The PDK used here is ASAP7 with modified .lib files: the timing, capacitance and power values were changed, while the .lef, .gds and wire RC files are unchanged. All results below are for the modified .lib, and differ from what the original PDK gives.

==> src/rtl/pan_controller.sv <==
// Camera pan controller: debounced pan buttons drive a saturating pan position and
// emit at most one renderer shift pulse per frame, aligned to the start of vertical blanking.
`timescale 1ns/1ps

module pan_debounce #(
  parameter int CYCLES = 1_000_000,
  parameter int CNT_W  = 20
) (
  input  logic clk_100MHz,
  input  logic reset_n,
  input  logic btn,
  output logic deb
);
  localparam logic [CNT_W-1:0] CNT_LAST = CNT_W'(CYCLES - 1);

  logic             btn_m;
  logic             btn_s;
  logic [CNT_W-1:0] cnt;

  // NOTE: sequential state uses non-blocking (<=) so every flop samples pre-edge values.
  always_ff @(posedge clk_100MHz or negedge reset_n) begin
    if (!reset_n) begin
      btn_m <= 1'b0;
      btn_s <= 1'b0;
      cnt   <= '0;
      deb   <= 1'b0;
    end else begin
      btn_m <= btn;
      btn_s <= btn_m;
      // Any sample agreeing with the accepted level restarts the stability count.
      if (btn_s == deb) begin
        cnt <= '0;
      end else if (cnt == CNT_LAST) begin
        deb <= btn_s;
        cnt <= '0;
      end else begin
        cnt <= cnt + CNT_W'(1);
      end
    end
  end
endmodule

module pan_controller #(
  parameter int DEBOUNCE_CYCLES    = 1_000_000,
  parameter int STEP_PERIOD_FRAMES = 2,
  parameter int POS_MAX            = 200
) (
  input  logic       clk_100MHz,
  input  logic       reset_n,
  input  logic       btn_r,
  input  logic       btn_l,
  input  logic [9:0] y,
  output logic       shift_r,
  output logic       shift_l,
  output logic [7:0] pan_pos,
  output logic       at_min,
  output logic       at_max
);
  localparam int CNT_W  = ($clog2(DEBOUNCE_CYCLES) > 20) ? $clog2(DEBOUNCE_CYCLES) : 20;
  localparam int FCNT_W = (STEP_PERIOD_FRAMES > 1) ? $clog2(STEP_PERIOD_FRAMES) : 1;
  localparam logic [FCNT_W-1:0] FCNT_LAST = FCNT_W'(STEP_PERIOD_FRAMES - 1);
  localparam logic [7:0]        POS_TOP   = 8'(POS_MAX);
  localparam logic [9:0]        VB_LINE   = 10'd480;

  typedef enum logic {S_IDLE, S_REPEAT} state_t;
  typedef enum logic [1:0] {DIR_NONE, DIR_R, DIR_L} dir_t;

  logic              deb_r;
  logic              deb_l;
  logic              vb;
  logic              vb_d;
  logic              vb_start;
  dir_t              dir;
  dir_t              cur_dir;
  dir_t              cur_dir_nxt;
  dir_t              step_dir;
  state_t            state;
  state_t            state_nxt;
  logic [FCNT_W-1:0] fcnt;
  logic [FCNT_W-1:0] fcnt_nxt;
  logic [7:0]        pos_nxt;
  logic              shift_r_nxt;
  logic              shift_l_nxt;

  pan_debounce #(.CYCLES(DEBOUNCE_CYCLES), .CNT_W(CNT_W)) u_deb_r (
    .clk_100MHz (clk_100MHz),
    .reset_n    (reset_n),
    .btn        (btn_r),
    .deb        (deb_r)
  );

  pan_debounce #(.CYCLES(DEBOUNCE_CYCLES), .CNT_W(CNT_W)) u_deb_l (
    .clk_100MHz (clk_100MHz),
    .reset_n    (reset_n),
    .btn        (btn_l),
    .deb        (deb_l)
  );

  // y sits on line 480 for many clocks; only its first clock opens a step window.
  assign vb       = (y == VB_LINE);
  assign vb_start = vb & ~vb_d;

  // NOTE: every combinational output gets a default before any branch, so no latch is inferred.
  always_comb begin
    dir = DIR_NONE;
    if (deb_r && !deb_l)      dir = DIR_R;
    else if (deb_l && !deb_r) dir = DIR_L;
  end

  always_comb begin
    state_nxt   = state;
    cur_dir_nxt = cur_dir;
    fcnt_nxt    = fcnt;
    step_dir    = DIR_NONE;
    if (vb_start) begin
      case (state)
        S_IDLE: begin
          if (dir != DIR_NONE) begin
            step_dir    = dir;
            cur_dir_nxt = dir;
            fcnt_nxt    = '0;
            state_nxt   = S_REPEAT;
          end
        end
        S_REPEAT: begin
          if (dir == DIR_NONE) begin
            state_nxt = S_IDLE;
          end else if (dir != cur_dir) begin
            step_dir    = dir;
            cur_dir_nxt = dir;
            fcnt_nxt    = '0;
          end else if (fcnt == FCNT_LAST) begin
            step_dir = cur_dir;
            fcnt_nxt = '0;
          end else begin
            fcnt_nxt = fcnt + FCNT_W'(1);
          end
        end
        default: state_nxt = S_IDLE;
      endcase
    end
  end

  // A step against a travel limit is swallowed: no pulse, position unchanged.
  always_comb begin
    pos_nxt     = pan_pos;
    shift_r_nxt = 1'b0;
    shift_l_nxt = 1'b0;
    if (step_dir == DIR_R && pan_pos < POS_TOP) begin
      pos_nxt     = pan_pos + 8'd1;
      shift_r_nxt = 1'b1;
    end else if (step_dir == DIR_L && pan_pos != 8'd0) begin
      pos_nxt     = pan_pos - 8'd1;
      shift_l_nxt = 1'b1;
    end
  end

  always_ff @(posedge clk_100MHz or negedge reset_n) begin
    if (!reset_n) begin
      vb_d    <= 1'b0;
      state   <= S_IDLE;
      cur_dir <= DIR_NONE;
      fcnt    <= '0;
      pan_pos <= 8'd0;
      shift_r <= 1'b0;
      shift_l <= 1'b0;
      at_min  <= 1'b1;
      at_max  <= 1'b0;
    end else begin
      vb_d    <= vb;
      state   <= state_nxt;
      cur_dir <= cur_dir_nxt;
      fcnt    <= fcnt_nxt;
      pan_pos <= pos_nxt;
      shift_r <= shift_r_nxt;
      shift_l <= shift_l_nxt;
      at_min  <= (pos_nxt == 8'd0);
      at_max  <= (pos_nxt == POS_TOP);
    end
  end
endmodule

==> config.mk <==
export PLATFORM = asap7
export DESIGN_NAME = pan_controller
export DESIGN_NICKNAME = d
export VERILOG_FILES = /design/src/rtl/pan_controller.sv
export SDC_FILE = /design/constraint.sdc
export NUM_CORES = 1
export LEC_CHECK = 0
export BC_NLDM_LIB_FILES = /design/modified/asap7sc7p5t_AO_RVT_FF_nldm_211120.lib /design/modified/asap7sc7p5t_INVBUF_RVT_FF_nldm_220122.lib /design/modified/asap7sc7p5t_OA_RVT_FF_nldm_211120.lib /design/modified/asap7sc7p5t_SIMPLE_RVT_FF_nldm_211120.lib /design/modified/asap7sc7p5t_SEQ_RVT_FF_nldm_220123.lib
export BUFFER_PORTS_ARGS = -buffer_cell BUFx2_ASAP7_75t_R
export CAP_MARGIN = 20
export CORE_ASPECT_RATIO = 2
export CORE_MARGIN = 1.5
export CORE_UTILIZATION = 60
export CORNER = BC
export DETAILED_ROUTE_END_ITERATION = 10
export PLACE_DENSITY_LB_ADDON = 0.12
export SLEW_MARGIN = 20
export SYNTH_ARGS = -nofsm -noshare
export SYNTH_HDL_FRONTEND = slang
export SYNTH_HIERARCHICAL = 1
export SYNTH_MINIMUM_KEEP_SIZE = 0
export SYNTH_SLANG_ARGS = --single-unit
==> constraint.sdc <==
# times in ps, capacitances in fF
create_clock -name clk_100MHz -period 400 [get_ports clk_100MHz]
set_clock_uncertainty 15 [all_clocks]
set_input_delay 40 -clock clk_100MHz [delete_from_list [all_inputs] [get_ports clk_100MHz]]
set_output_delay 40 -clock clk_100MHz [all_outputs]
set_load 0.5 [all_outputs]
==> asap7_excerpts/config.mk <==
# Some lines of asap7/config.mk
# The design's config.mk overrides what is set with ?=.
export DONT_USE_CELLS          = *x1p*_ASAP7* *xp*_ASAP7*
export DONT_USE_CELLS          += SDF* ICG*
export IO_PLACER_H             ?= M4
export IO_PLACER_V             ?= M5
export PLACE_DENSITY ?= 0.60
export MIN_ROUTING_LAYER       ?= M2
export MIN_CLK_ROUTING_LAYER   ?= M4
export MAX_ROUTING_LAYER       ?= M7
==> asap7_excerpts/tech.lef <==
# Some lines of asap7/lef/asap7_tech_1x_201209.lef
LAYER M1
  TYPE ROUTING ;
  DIRECTION VERTICAL ;
  PITCH 0.036 ;
  WIDTH 0.018 ;
END M1
LAYER M2
  TYPE ROUTING ;
  DIRECTION HORIZONTAL ;
  WIDTH 0.018 ;
  PITCH 0.045 0.036 ;
END M2
LAYER M3
  TYPE ROUTING ;
  DIRECTION VERTICAL ;
  PITCH 0.036 ;
  WIDTH 0.018 ;
END M3
LAYER M4
  TYPE ROUTING ;
  DIRECTION HORIZONTAL ;
  PITCH 0.048 ;
  WIDTH 0.024 ;
END M4
LAYER M5
  TYPE ROUTING ;
  DIRECTION VERTICAL ;
  PITCH 0.048 ;
  WIDTH 0.024 ;
END M5
LAYER M6
  TYPE ROUTING ;
  DIRECTION HORIZONTAL ;
  PITCH 0.064 ;
  WIDTH 0.032 ;
END M6
LAYER M7
  TYPE ROUTING ;
  DIRECTION VERTICAL ;
  PITCH 0.064 ;
  WIDTH 0.032 ;
  TYPE ROUTING ;
  DIRECTION VERTICAL ;
END M7
# Some lines of asap7/lef/asap7sc7p5t_28_R_1x_220121a.lef
SITE asap7sc7p5t
  CLASS CORE ;
  SIZE 0.054 BY 0.270 ;
END asap7sc7p5t
==> asap7_excerpts/setRC.tcl <==
# Some lines of asap7/setRC.tcl
# kohm/um and fF/um, for estimates until the routed wires are extracted.
set_layer_rc -layer M2 -resistance 4.62311E-02 -capacitance 1.84542E-01
set_layer_rc -layer M3 -resistance 3.63251E-02 -capacitance 1.53955E-01
set_layer_rc -layer M4 -resistance 2.03083E-02 -capacitance 1.89434E-01
set_layer_rc -layer M5 -resistance 1.93005E-02 -capacitance 1.71593E-01
set_layer_rc -layer M6 -resistance 1.18619E-02 -capacitance 1.76146E-01
set_layer_rc -layer M7 -resistance 1.25311E-02 -capacitance 1.47030E-01
set_wire_rc -signal -resistance 3.23151E-02 -capacitance 1.73323E-01
set_wire_rc -clock -resistance 5.13971E-02 -capacitance 1.44549E-01
==> asap7_excerpts/modified/cells.lib <==
/* Modified .lib (not the original ASAP7 values) */
/* Excerpt of the modified library that the flow read. It holds, for a selection of cell families,
   the type with the most instances after synthesis. It also covers part of the worst setup path
   after synthesis. Some of that path's arcs have their delay table, with only the index points near
   the path's slews and loads. Where several tables fit an arc's edges, the slowest sets its delay;
   tables that set no delay on this path are left out. The other tables are samples, cut to their
   first index points. Units and nominal conditions, the same in each file, are given once. Other
   cells, attributes and tables are omitted. */
/* /design/modified/asap7sc7p5t_AO_RVT_FF_nldm_211120.lib (modified) */
library (asap7sc7p5t_AO_RVT_FF_nldm_211120) {
  delay_model : table_lookup;
  capacitive_load_unit (1,ff);
  leakage_power_unit : "1pW";
  time_unit : "1ps";
  voltage_unit : "1V";
  nom_voltage : 0.77;
  lu_table_template (delay_template_7x7_x1) {
    variable_1 : input_net_transition;
    variable_2 : total_output_net_capacitance;
  }
  cell (AO211x2_ASAP7_75t_R) {
    area : 0.23328;
    pin (Y) {
      direction : output;
      function : "(A1 * A2) + (B) + (C)";
      timing () {
        related_pin : "C";
        timing_sense : positive_unate;
        timing_type : combinational;
        when : "(A1 * !A2 * !B)";
        cell_fall (delay_template_7x7_x1) {
          index_1 ("5, 10, 20");
          index_2 ("2.88, 5.76");
          values ( \
            "18.3522, 22.4382", \
            "19.726, 23.8782", \
            "22.3852, 26.4616" \
          );
        }
      }
    }
    pin (A1) {
      direction : input;
      capacitance : 0.98905;
      rise_capacitance : 0.973634;
      fall_capacitance : 0.98905;
    }
    pin (A2) {
      direction : input;
      capacitance : 0.937217;
      rise_capacitance : 0.928316;
      fall_capacitance : 0.937217;
    }
    pin (B) {
      direction : input;
      capacitance : 0.894746;
      rise_capacitance : 0.879583;
      fall_capacitance : 0.894746;
    }
    pin (C) {
      direction : input;
      capacitance : 0.934624;
      rise_capacitance : 0.934624;
      fall_capacitance : 0.932635;
    }
  }
  cell (AOI21x1_ASAP7_75t_R) {
    area : 0.11664;
    leakage_power () {
      value : 37.1646;
    }
    pin (Y) {
      direction : output;
      function : "(!A1 * !B) + (!A2 * !B)";
    }
    pin (A1) {
      direction : input;
      capacitance : 1.22739;
      rise_capacitance : 1.21105;
      fall_capacitance : 1.22739;
    }
    pin (A2) {
      direction : input;
      capacitance : 1.07887;
      rise_capacitance : 1.07795;
      fall_capacitance : 1.07887;
    }
    pin (B) {
      direction : input;
      capacitance : 1.2292;
      rise_capacitance : 1.2292;
      fall_capacitance : 1.22674;
    }
  }
}
/* /design/modified/asap7sc7p5t_INVBUF_RVT_FF_nldm_220122.lib (modified) */
library (asap7sc7p5t_INVBUF_RVT_FF_nldm_211120) {
  lu_table_template (delay_template_7x7_x1) {
    variable_1 : input_net_transition;
    variable_2 : total_output_net_capacitance;
  }
  cell (BUFx2_ASAP7_75t_R) {
    area : 0.0729;
    leakage_power () {
      value : 51.3174;
    }
    pin (Y) {
      direction : output;
      function : "A";
    }
    pin (A) {
      direction : input;
      capacitance : 0.634746;
      rise_capacitance : 0.634746;
      fall_capacitance : 0.634377;
    }
  }
  cell (BUFx3_ASAP7_75t_R) {
    area : 0.08748;
    pin (Y) {
      direction : output;
      function : "A";
      timing () {
        related_pin : "A";
        timing_sense : positive_unate;
        timing_type : combinational;
        cell_rise (delay_template_7x7_x1) {
          index_1 ("10, 20");
          index_2 ("2.88, 5.76, 11.52");
          values ( \
            "13.8909, 16.6045, 21.5932", \
            "16.4453, 19.1707, 24.119" \
          );
        }
      }
    }
    pin (A) {
      direction : input;
      capacitance : 0.762864;
      rise_capacitance : 0.762703;
      fall_capacitance : 0.762864;
    }
  }
  cell (INVx1_ASAP7_75t_R) {
    area : 0.04374;
    leakage_power () {
      value : 25.4406;
    }
    pin (Y) {
      direction : output;
      function : "!A";
      timing () {
        related_pin : "A";
        timing_sense : negative_unate;
        timing_type : combinational;
        cell_rise (delay_template_7x7_x1) {
          index_1 ("10, 20, 40");
          index_2 ("0.72, 1.44, 2.88, 5.76");
          values ( \
            "6.6792, 8.86013, 12.7141, 20.3897", \
            "8.7732, 11.6701, 16.235, 23.9147", \
            "11.6984, 15.5401, 21.6551, 30.9147" \
          );
        }
      }
    }
    pin (A) {
      direction : input;
      capacitance : 0.902505;
      rise_capacitance : 0.902455;
      fall_capacitance : 0.902505;
    }
  }
}
/* /design/modified/asap7sc7p5t_OA_RVT_FF_nldm_211120.lib (modified) */
library (asap7sc7p5t_OA_RVT_FF_nldm_211120) {
  lu_table_template (delay_template_7x7_x1) {
    variable_1 : input_net_transition;
    variable_2 : total_output_net_capacitance;
  }
  cell (OA21x2_ASAP7_75t_R) {
    area : 0.10206;
    pin (Y) {
      direction : output;
      function : "(A1 * B) + (A2 * B)";
      timing () {
        related_pin : "A2";
        timing_sense : positive_unate;
        timing_type : combinational;
        cell_rise (delay_template_7x7_x1) {
          index_1 ("10, 20");
          index_2 ("1.44, 2.88");
          values ( \
            "20.7408, 23.9145", \
            "24.1485, 27.314" \
          );
        }
      }
    }
    pin (A1) {
      direction : input;
      capacitance : 0.742028;
      rise_capacitance : 0.732144;
      fall_capacitance : 0.742028;
    }
    pin (A2) {
      direction : input;
      capacitance : 0.778188;
      rise_capacitance : 0.778188;
      fall_capacitance : 0.778105;
    }
    pin (B) {
      direction : input;
      capacitance : 0.763585;
      rise_capacitance : 0.763585;
      fall_capacitance : 0.755102;
    }
  }
  cell (OAI21x1_ASAP7_75t_R) {
    area : 0.11664;
    leakage_power () {
      value : 42.1243;
    }
    pin (Y) {
      direction : output;
      function : "(!A1 * !A2) + (!B)";
    }
    pin (A1) {
      direction : input;
      capacitance : 1.48705;
      rise_capacitance : 1.48705;
      fall_capacitance : 1.4699;
    }
    pin (A2) {
      direction : input;
      capacitance : 1.2947;
      rise_capacitance : 1.29313;
      fall_capacitance : 1.2947;
    }
    pin (B) {
      direction : input;
      capacitance : 1.65467;
      rise_capacitance : 1.65392;
      fall_capacitance : 1.65467;
    }
  }
}
/* /design/modified/asap7sc7p5t_SIMPLE_RVT_FF_nldm_211120.lib (modified) */
library (asap7sc7p5t_SIMPLE_RVT_FF_nldm_250407) {
  lu_table_template (delay_template_7x7) {
    variable_1 : input_net_transition;
    variable_2 : total_output_net_capacitance;
  }
  power_lut_template (power_template_7x7) {
    variable_1 : input_transition_time;
    variable_2 : total_output_net_capacitance;
  }
  cell (AND3x1_ASAP7_75t_R) {
    area : 0.08748;
    cell_leakage_power : 52.8755;
    leakage_power () {
      value : 52.8755;
    }
    pin (Y) {
      direction : output;
      function : "(A * B * C)";
      internal_power () {
        related_pin : "C";
        rise_power (power_template_7x7) {
          index_1 ("5, 10");
          index_2 ("0.72, 1.44, 2.88");
          values ( \
            "0.383852, 0.394277, 0.406856", \
            "0.372534, 0.382846, 0.395464" \
          );
        }
      }
    }
    pin (A) {
      direction : input;
      capacitance : 0.738254;
      rise_capacitance : 0.737237;
      fall_capacitance : 0.738254;
    }
    pin (B) {
      direction : input;
      capacitance : 0.692065;
      rise_capacitance : 0.692065;
      fall_capacitance : 0.679442;
    }
    pin (C) {
      direction : input;
      capacitance : 0.729321;
      rise_capacitance : 0.729321;
      fall_capacitance : 0.71583;
    }
  }
  cell (AND4x2_ASAP7_75t_R) {
    area : 0.11664;
    pin (Y) {
      direction : output;
      function : "(A * B * C * D)";
      timing () {
        related_pin : "D";
        timing_sense : positive_unate;
        timing_type : combinational;
        cell_rise (delay_template_7x7) {
          index_1 ("5, 10");
          index_2 ("1.44, 2.88, 5.76");
          values ( \
            "31.8122, 35.7723, 42.2182", \
            "32.5676, 36.5278, 42.9715" \
          );
        }
      }
    }
    pin (A) {
      direction : input;
      capacitance : 0.742238;
      rise_capacitance : 0.741018;
      fall_capacitance : 0.742238;
    }
    pin (B) {
      direction : input;
      capacitance : 0.693415;
      rise_capacitance : 0.693415;
      fall_capacitance : 0.681069;
    }
    pin (C) {
      direction : input;
      capacitance : 0.690845;
      rise_capacitance : 0.690845;
      fall_capacitance : 0.678098;
    }
    pin (D) {
      direction : input;
      capacitance : 0.710881;
      rise_capacitance : 0.710881;
      fall_capacitance : 0.697064;
    }
  }
  cell (NAND2x1_ASAP7_75t_R) {
    area : 0.08748;
    cell_leakage_power : 42.3532;
    leakage_power () {
      value : 42.3532;
    }
    pin (Y) {
      direction : output;
      function : "(!A) + (!B)";
      timing () {
        related_pin : "A";
        timing_sense : negative_unate;
        timing_type : combinational;
        cell_rise (delay_template_7x7) {
          index_1 ("5, 10");
          index_2 ("0.72, 1.44");
          values ( \
            "7.83249, 9.85477", \
            "9.48792, 11.5223" \
          );
        }
      }
      internal_power () {
        related_pin : "B";
        rise_power (power_template_7x7) {
          index_1 ("5, 10");
          index_2 ("0.72, 1.44, 2.88");
          values ( \
            "0.220143, 0.240688, 0.259485", \
            "0.200784, 0.218608, 0.23934" \
          );
        }
      }
    }
    pin (A) {
      direction : input;
      capacitance : 1.20846;
      rise_capacitance : 1.20846;
      fall_capacitance : 1.17075;
    }
    pin (B) {
      direction : input;
      capacitance : 1.21022;
      rise_capacitance : 1.20841;
      fall_capacitance : 1.21022;
    }
  }
  cell (NOR2x1_ASAP7_75t_R) {
    area : 0.08748;
    cell_leakage_power : 21.5603;
    leakage_power () {
      value : 21.5603;
    }
    pin (Y) {
      direction : output;
      function : "(!A * !B)";
      timing () {
        related_pin : "A";
        timing_sense : negative_unate;
        timing_type : combinational;
        cell_rise (delay_template_7x7) {
          index_1 ("5, 10");
          index_2 ("0.72, 1.44, 2.88");
          values ( \
            "8.10003, 10.3552, 14.766", \
            "9.55497, 11.8821, 16.315" \
          );
        }
      }
    }
    pin (A) {
      direction : input;
      capacitance : 1.47074;
      rise_capacitance : 1.42121;
      fall_capacitance : 1.47074;
    }
    pin (B) {
      direction : input;
      capacitance : 1.49066;
      rise_capacitance : 1.49066;
      fall_capacitance : 1.48801;
    }
  }
  cell (OR3x1_ASAP7_75t_R) {
    area : 0.08748;
    cell_leakage_power : 34.2191;
    leakage_power () {
      value : 34.2191;
    }
    pin (Y) {
      direction : output;
      function : "(A) + (B) + (C)";
    }
    pin (A) {
      direction : input;
      capacitance : 0.889025;
      rise_capacitance : 0.889025;
      fall_capacitance : 0.887355;
    }
    pin (B) {
      direction : input;
      capacitance : 0.833934;
      rise_capacitance : 0.817986;
      fall_capacitance : 0.833934;
    }
    pin (C) {
      direction : input;
      capacitance : 0.878924;
      rise_capacitance : 0.861102;
      fall_capacitance : 0.878924;
    }
  }
  cell (OR3x2_ASAP7_75t_R) {
    area : 0.10206;
    pin (Y) {
      direction : output;
      function : "(A) + (B) + (C)";
      timing () {
        related_pin : "B";
        timing_sense : positive_unate;
        timing_type : combinational;
        cell_fall (delay_template_7x7) {
          index_1 ("20, 40, 80");
          index_2 ("1.44, 2.88, 5.76");
          values ( \
            "21.4957, 23.7965, 27.5288", \
            "24.7878, 27.1332, 30.9098", \
            "29.9173, 32.3317, 36.2189" \
          );
        }
      }
    }
    pin (A) {
      direction : input;
      capacitance : 0.890217;
      rise_capacitance : 0.890217;
      fall_capacitance : 0.888809;
    }
    pin (B) {
      direction : input;
      capacitance : 0.833862;
      rise_capacitance : 0.817757;
      fall_capacitance : 0.833862;
    }
    pin (C) {
      direction : input;
      capacitance : 0.875035;
      rise_capacitance : 0.8573;
      fall_capacitance : 0.875035;
    }
  }
  cell (TIEHIx1_ASAP7_75t_R) {
    area : 0.04374;
    cell_leakage_power : 0.605392;
    leakage_power () {
      value : 0.605392;
    }
    pin (H) {
      direction : output;
      function : "1";
    }
  }
  cell (XNOR2x2_ASAP7_75t_R) {
    area : 0.16038;
    cell_leakage_power : 67.9206;
    leakage_power () {
      value : 67.9206;
    }
    pin (Y) {
      direction : output;
      function : "(A * B) + (!A * !B)";
      timing () {
        related_pin : "A";
        timing_sense : negative_unate;
        timing_type : combinational;
        when : "!B";
        cell_fall (delay_template_7x7) {
          index_1 ("20, 40");
          index_2 ("1.44, 2.88, 5.76");
          values ( \
            "28.5157, 31.1068, 35.3962", \
            "31.7893, 34.3808, 38.6622" \
          );
        }
      }
    }
    pin (A) {
      direction : input;
      capacitance : 1.43938;
      rise_capacitance : 1.43085;
      fall_capacitance : 1.43938;
    }
    pin (B) {
      direction : input;
      capacitance : 1.34907;
      rise_capacitance : 1.34907;
      fall_capacitance : 1.22123;
    }
  }
}
/* /design/modified/asap7sc7p5t_SEQ_RVT_FF_nldm_220123.lib (modified) */
library (asap7sc7p5t_SEQ_RVT_FF_nldm_220123) {
  lu_table_template (delay_template_7x7) {
    variable_1 : input_net_transition;
    variable_2 : total_output_net_capacitance;
  }
  power_lut_template (passive_power_template_7x1) {
    variable_1 : input_transition_time;
  }
  cell (DFFASRHQNx1_ASAP7_75t_R) {
    area : 0.37908;
    leakage_power () {
      value : 120.123;
    }
    pin (QN) {
      direction : output;
      function : "IQN";
      timing () {
        related_pin : "CLK";
        timing_sense : non_unate;
        timing_type : rising_edge;
        cell_fall (delay_template_7x7) {
          index_1 ("5, 10, 20");
          index_2 ("1.44, 2.88, 5.76");
          values ( \
            "37.2054, 43.0161, 51.8787", \
            "38.6197, 44.4309, 53.2909", \
            "41.192, 47.0112, 55.8716" \
          );
        }
      }
    }
    pin (CLK) {
      direction : input;
      capacitance : 0.56353;
      rise_capacitance : 0.56353;
      fall_capacitance : 0.563313;
      internal_power () {
        when : "(!D * !RESETN * !SETN * !QN)";
        rise_power (passive_power_template_7x1) {
          index_1 ("5, 10");
          values ( \
            "0.40809, 0.402185" \
          );
        }
      }
    }
    pin (D) {
      direction : input;
      capacitance : 0.69824;
      rise_capacitance : 0.69824;
      fall_capacitance : 0.694972;
    }
    pin (RESETN) {
      direction : input;
      capacitance : 0.899258;
      rise_capacitance : 0.899258;
      fall_capacitance : 0.896339;
    }
    pin (SETN) {
      direction : input;
      capacitance : 1.3042;
      rise_capacitance : 1.30156;
      fall_capacitance : 1.3042;
    }
    ff (IQN,IQNN) {
      clear : "!SETN";
      clocked_on : "CLK";
      next_state : "!D";
      preset : "!RESETN";
    }
  }
}
(results with the modified .lib)
# Yosys cells after proc, flatten, opt, wreduce, memory -nomap -nowiden
# Cells that the tools add are included.
op_classes:
  n_addsub: 5
  order_cmp: 1
  eq_ne: 12
  n_mux: 29
  bitwise_logic: 5
  n_reduce_logical: 14
ops:
  columns: ["operator", "count"]
  rows:
  - ["20-bit 2-to-1 mux", 4]
  - ["20-bit by 1-bit adder with 20-bit output (second input constant)", 2]
  - ["20-bit equality test (second input constant)", 2]
  - ["2-bit 2-to-1 mux", 10]
  - ["8-bit 2-to-1 mux", 2]
  - ["10-bit by 9-bit equality test with 1-bit output (second input constant)", 1]
  - ["1-bit 2-to-1 mux", 9]
  - ["8-bit by 1-bit adder with 8-bit output (second input constant)", 1]
  - ["8-bit equality test (second input constant)", 1]
  - ["8-bit logical NOT", 1]
  - ["8-bit < comparator (second input constant)", 1]
  - ["2-bit case mux with 2 select lines", 2]
  - ["8-bit nonzero test", 1]
  - ["8-bit by 1-bit subtractor with 8-bit output (second input constant)", 1]
  - ["1-bit logical AND", 4]
  - ["2-bit inequality test (second input constant)", 2]
  - ["1-bit inverter", 4]
  - ["1-bit case mux with 2 select lines", 2]
  - ["2-bit AND reduction", 2]
  - ["4-bit AND reduction", 1]
  - ["3-bit AND reduction", 1]
  - ["1-bit equality test", 2]
  - ["2-bit by 1-bit equality test with 1-bit output (second input constant)", 1]
  - ["2-bit equality test (second input constant)", 1]
  - ["7 further kinds", 8]
totals:
  register_bits: 63
  input_bits: 14
  output_inout_bits: 12
  elab_cells: 83

# Longest topological paths before layout
depth:
  ltp_word: 14
  depth_mapped: 10
  mapped_depth_nobuf: 9

# Hierarchy
# Netlist, hierarchy kept.
by_module_without_submodules:
  columns: ["module", "instances", "cells_per_inst", "area_per_inst_um2", "seq_area_each_um2"]
  rows:
  - ["pan_debounce", 2, 111, 17.350, 8.719]
  - ["pan_controller", 1, 144, 19.537, 6.444]

# Least setup slack after synthesis
# Ideal clock, no wire load.
synth_path:
  path_kind: "register -> register"
  startpoint: "reg u_deb_r.deb"
  endpoint: "reg at_max"
  setup_ps: 13.9
  arrival_ps: 270.0
  required_ps: 371.1
  setup_slack_ps: 101.2
  stages_incl_launch_ff: 11
  path_buffers: 1
  period_less_slack_ps: 298.8
  path_cell_list: "DFFASRHQNx1 INVx1 BUFx3 XNOR2x2 AND4x1 OR3x2 AO211x2 INVx1 AND3x1 OA21x2 AND4x2"
synth_via:
  elab_chain_len: 14
  word_cells_on_any_way: 20
  classes_between: "eq/ne (4); mux (9); reduce/logical (7)"
synth_lines:
  columns: ["item", "line_no", "source"]
  rows:
  - ["from (decl)", "12", "output logic deb"]
  - ["from (signal assigned)", "34", "deb <= btn_s;"]
  - ["1-bit logical NOT", "107", "else if (deb_l && !deb_r) dir = DIR_L;"]
  - ["1-bit logical AND", "107", null]
  - ["2-bit 2-to-1 mux", "107", null]
  - ["2-bit 2-to-1 mux (*)", "106", "if (deb_r && !deb_l) dir = DIR_R;"]
  - ["2-bit inequality test", "128", "end else if (dir != cur_dir) begin"]
  - ["2-bit 2-to-1 mux", "128", null]
  - ["2-bit 2-to-1 mux", "126", "if (dir == DIR_NONE) begin"]
  - ["2-bit case mux with 2 select lines (*)", "116", "case (state)"]
  - ["2-bit 2-to-1 mux (*)", "115", "if (vb_start) begin"]
  - ["2-bit equality test", "152", "end else if (step_dir == DIR_L && pan_pos != 8'd0) begin"]
  - ["1-bit logical AND", "152", null]
  - ["8-bit 2-to-1 mux", "152", null]
  - ["8-bit 2-to-1 mux (*)", "149", "if (step_dir == DIR_R && pan_pos < POS_TOP) begin"]
  - ["8-bit equality test (*)", "178", "at_max <= (pos_nxt == POS_TOP);"]
  - ["to (signal assigned)", "178", null]
  - ["to (decl)", "57", "output logic at_max"]
# Every way passes the cells marked *; elsewhere a longest branch is shown, timed or not.
# A chain may end at the register's enable or synchronous reset.

# Final worst setup path
# Ends and elaborated chain as after synthesis.

# Cells and area after synthesis, for the excerpt's cell types
synth_cell_usage:
  columns: ["cell_type", "count", "area_um2"]
  rows:
  - ["DFFASRHQNx1", 63, 23.882]
  - ["INVx1", 38, 1.662]
  - ["AND3x1", 27, 2.362]
  - ["NAND2x1", 27, 2.362]
  - ["OR3x1", 25, 2.187]
  - ["OAI21x1", 16, 1.866]
  - ["OA21x2", 16, 1.633]
  - ["NOR2x1", 12, 1.050]
  - ["AOI21x1", 10, 1.166]
  - ["BUFx2", 10, 0.729]
  - ["XNOR2x2", 6, 0.962]
  - ["AND4x2", 5, 0.583]
  - ["TIEHIx1", 3, 0.131]
  - ["AO211x2", 2, 0.467]
  - ["BUFx3", 2, 0.175]
  - ["OR3x2", 1, 0.102]
  - ["other types (23)", 103, 12.918]
  - ["all cells", 366, 54.238]

# Worst setup path after synthesis, arc by arc
# Ideal clock, no wire load.
synth_launch:
  path_kind: "register -> register"
  launch_clock_arrival_ps: 0.0
synth_path_arcs:
  columns: ["cell_type", "pins", "edge_in_out", "input_transition_ps", "load_fF", "cell_delay_ps"]
  rows:
  - ["DFFASRHQNx1", "CLK->QN", "rise->fall", 0.0, 2.98, 41.9]
  - ["INVx1", "A->Y", "fall->rise", 25.1, 0.76, 9.7]
  - ["BUFx3", "A->Y", "rise->rise", 11.5, 9.28, 20.0]
  - ["XNOR2x2", "A->Y", "rise->fall", 20.3, 2.58, 30.6]
  - ["AND4x1", "D->Y", "fall->fall", 11.6, 3.55, 25.8]
  - ["OR3x2", "B->Y", "fall->fall", 23.8, 1.77, 22.6]
  - ["AO211x2", "C->Y", "fall->fall", 8.8, 5.69, 23.4]
  - ["INVx1", "A->Y", "fall->rise", 18.0, 4.54, 19.9]
  - ["AND3x1", "B->Y", "rise->rise", 30.3, 0.78, 25.6]
  - ["OA21x2", "A2->Y", "rise->rise", 12.2, 0.71, 19.9]
  - ["AND4x2", "D->Y", "rise->rise", 8.7, 0.70, 30.3]
synth_capture:
  arrival_ps: 270.0
  required_ps: 371.1
  setup_slack_ps: 101.2

(results with the modified .lib)
==> qor.yml <==
status: "complete, no violations"
die_y_um: 16.4
ctsHtreeMaxLevel: 3
pin_count: 26
worst_path_max_delay_cell: "DFFASRHQNx1"
clock_sinks: 63
drive_above_1_share: 0.277
mostFrequentLayoutCells: "63 x DFFASRHQNx1, 63 x TIEHIx1, 38 x INVx1, 32 x BUFx2"
drt_iter0_drc: 48
r2r_cells: 9
slowest_delay_ps: 48
finalSetupViolations: 0
cp_max_fo: 9
fin_crit_ps: 334
cap_viol_max_count: 0
timing.final.crit_share: 0.834
hold_viol: 0
post-route-worst-setup-slack_ps: 66.2
wl_um: 905
core-area_um2: 88.6
grt_pass1_wl_um: 1510
cts_made_buffers: 9
slew_headroom: 0.681
post_drt_wl_per_cell_um: 1.64
p_leak_nw: 17.0
diodes: 0
vias: 3567
cts_tree: "built"
grt_usage: 0.0720
tns_ps: 0
dr.pass1.iters: 4
path_cells: "INVx1 -> XNOR2x2 -> AND4x1 -> OR3x2 -> AO211x2 -> INVx1 -> AND3x1 -> OA21x2 -> AND4x2"
syn-mean-instance-area_um2: 0.148
drc_errors: 0
drt.antenna.violating_nets: 0
grt_max_degree: 39
clk_latency_ps: 44
r2r-start: "u_deb_r/deb"
tightest_slew_ps: 102
critPathKind: "reg -> reg"
required_ps: 416
seq_area_frac_synth: 0.440
ys_async_sr_fraction: 1.00
dieArea_um2: 160
synth_warnings: 34
critPathLaunch: "u_deb_r/deb"
port_buffers: 25
synth_top_cell_area_share: 0.440
timing.rr.end: "at_max"
grt_pass1_vias: 3376
start_util: 0.612
cts_setup_buffers: 0
ys.flop_type: "DFFASRHQNx1"
min_path_type: "in -> async"
die_x_um: 9.72
fmax_mhz: 3000
clockBufferDepth: 2
path_clk_slew_ps: 15
yosys.area.top_type: "DFFASRHQNx1"
finalMaxSlewViolations: 0
netlist-cell-type-count: 39
place.gp.congestion: 0.535
ys_ff_latch: 63
crit_path_frequent_cell: "INVx1"
syn_area_um2: 54.2
cp-endpoint: "at_max"
synthCells: 366
via_per_inst: 6.45
peakVddDrop_mv: 1.89
arrival_ps: 349
dp_hpwl_um: 688
syn2layout_area_growth_pct: 13.7
rsz0062_at_grt: "no"
end_kind: "flip-flop"
root_buffer: "BUFx4"
power_density_nw_per_um2: 6560
final_nets: 465
cp-start-kind: "flip-flop"
rrSetupSlack_ps: 66
synth_area_leaders: "DFFASRHQNx1 44%, AND3x1 4.4%, NAND2x1 4.4%, OR3x1 4.0%, OAI21x1 3.4%"
pre_cts_slack_ps: 67.8
rows: 49
grt_overflow: 0
[cell type report]
cell class,count,area [µm²]
clock buffers,12,1.27
clock inverters,3,0.204
fillers,482,26.9
inverters,39,1.72
multi-input cells,242,26.6
flip-flops and latches,63,23.9
well taps,98,2.86
tie cells,63,2.76
repair buffers,33,2.42
[worst max-delay path, delay by kind of cell, from the launching register on]
kind | cells | cell delay, ps
buffers and inverters | 2 | 62
flip-flops | 1 | 48
AO/OA/AOI/OAI | 2 | 45
AND/OR/NAND/NOR | 4 | 110
XOR/XNOR | 1 | 38
[kinds of logic (layout without fill, tap and decap cells)]
family	after synthesis	after routing	share of synthesized area
flops	63	63	0.440
simple gates	168	168	0.306
buf+inv	58	87	0.0672
other cells	3	63	0.00242
compound gates	62	62	0.148
xor+xnor	12	12	0.0358
[power by group]
part / total [mW] / switching [mW] / internal (mW)
logic: 0.0309 / 0.0197 / 0.0112
registers: 0.182 / 0.00464 / 0.177
clock network: 0.192 / 0.0921 / 0.0998
[stage by stage]
| step | hold slack, ps | std cells | power [mW] | area, µm² | utilization |
|---|---|---|---|---|---|
| after global placement | 15.2 | 531 | 0.215 | 59.7 | 0.674 |
| after global routing | 2.57 | 553 | 0.418 | 61.7 | 0.696 |
| after CTS | 0.0389 | 551 | 0.406 | 61.5 | 0.695 |
| final | 4.68 | 553 | 0.404 | 61.7 | 0.696 |
| after detailed placement | 15.6 | 531 | 0.215 | 59.7 | 0.674 |
| after floorplan | 1.27 | 426 | 0.206 | 56.9 | - |
[flip-flops by register name, indices dropped and copies added (netlist names), 2 cells and up]
signal and count:
u_deb_l/cnt 20, u_deb_r/cnt 20, pan_pos 8, cur_dir 2
[synthesized netlist by cell type (3+ instances only)]
cell type,number
AND4x1,5
TIEHIx1,3
NAND2x1,27
OR4x1,16
OR3x1,25
AND4x2,5
DFFASRHQNx1,63
AND5x1,6
AO21x1,5
OA21x2,16
XNOR2x2,6
NOR3x1,3
BUFx2,10
AND3x2,12
BUFx6f,7
AND3x1,27
AO31x2,6
AND2x2,12
XOR2x2,5
INVx1,38
AOI21x1,10
OR2x2,7
NOR2x1,12
OR5x1,6
OAI21x1,16
[timing repair]
action | CTS | global route
gates resized for setup | 0 | 0
hold buffers | 5 | 2
hold endpoints to repair | 26 | 2
[how the worst min path moves through the flow]
stage / start / end
after floorplan: reset_n / at_min
after global placement: u_deb_r/btn_m / u_deb_r/btn_s
after detailed placement: u_deb_r/btn_m / u_deb_r/btn_s
after CTS: btn_r / u_deb_r/btn_m
after global routing: y[4] / vb_d
final: reset_n / pan_pos[0]
[routing by layer]
metal	GRT usage	routed length [µm]
M2	0.129	285
M3	0.169	534
M4	0.0235	64
M5	0.0254	20
M6	0	0
M7	0	0
Power figures use the tool's default switching activity.
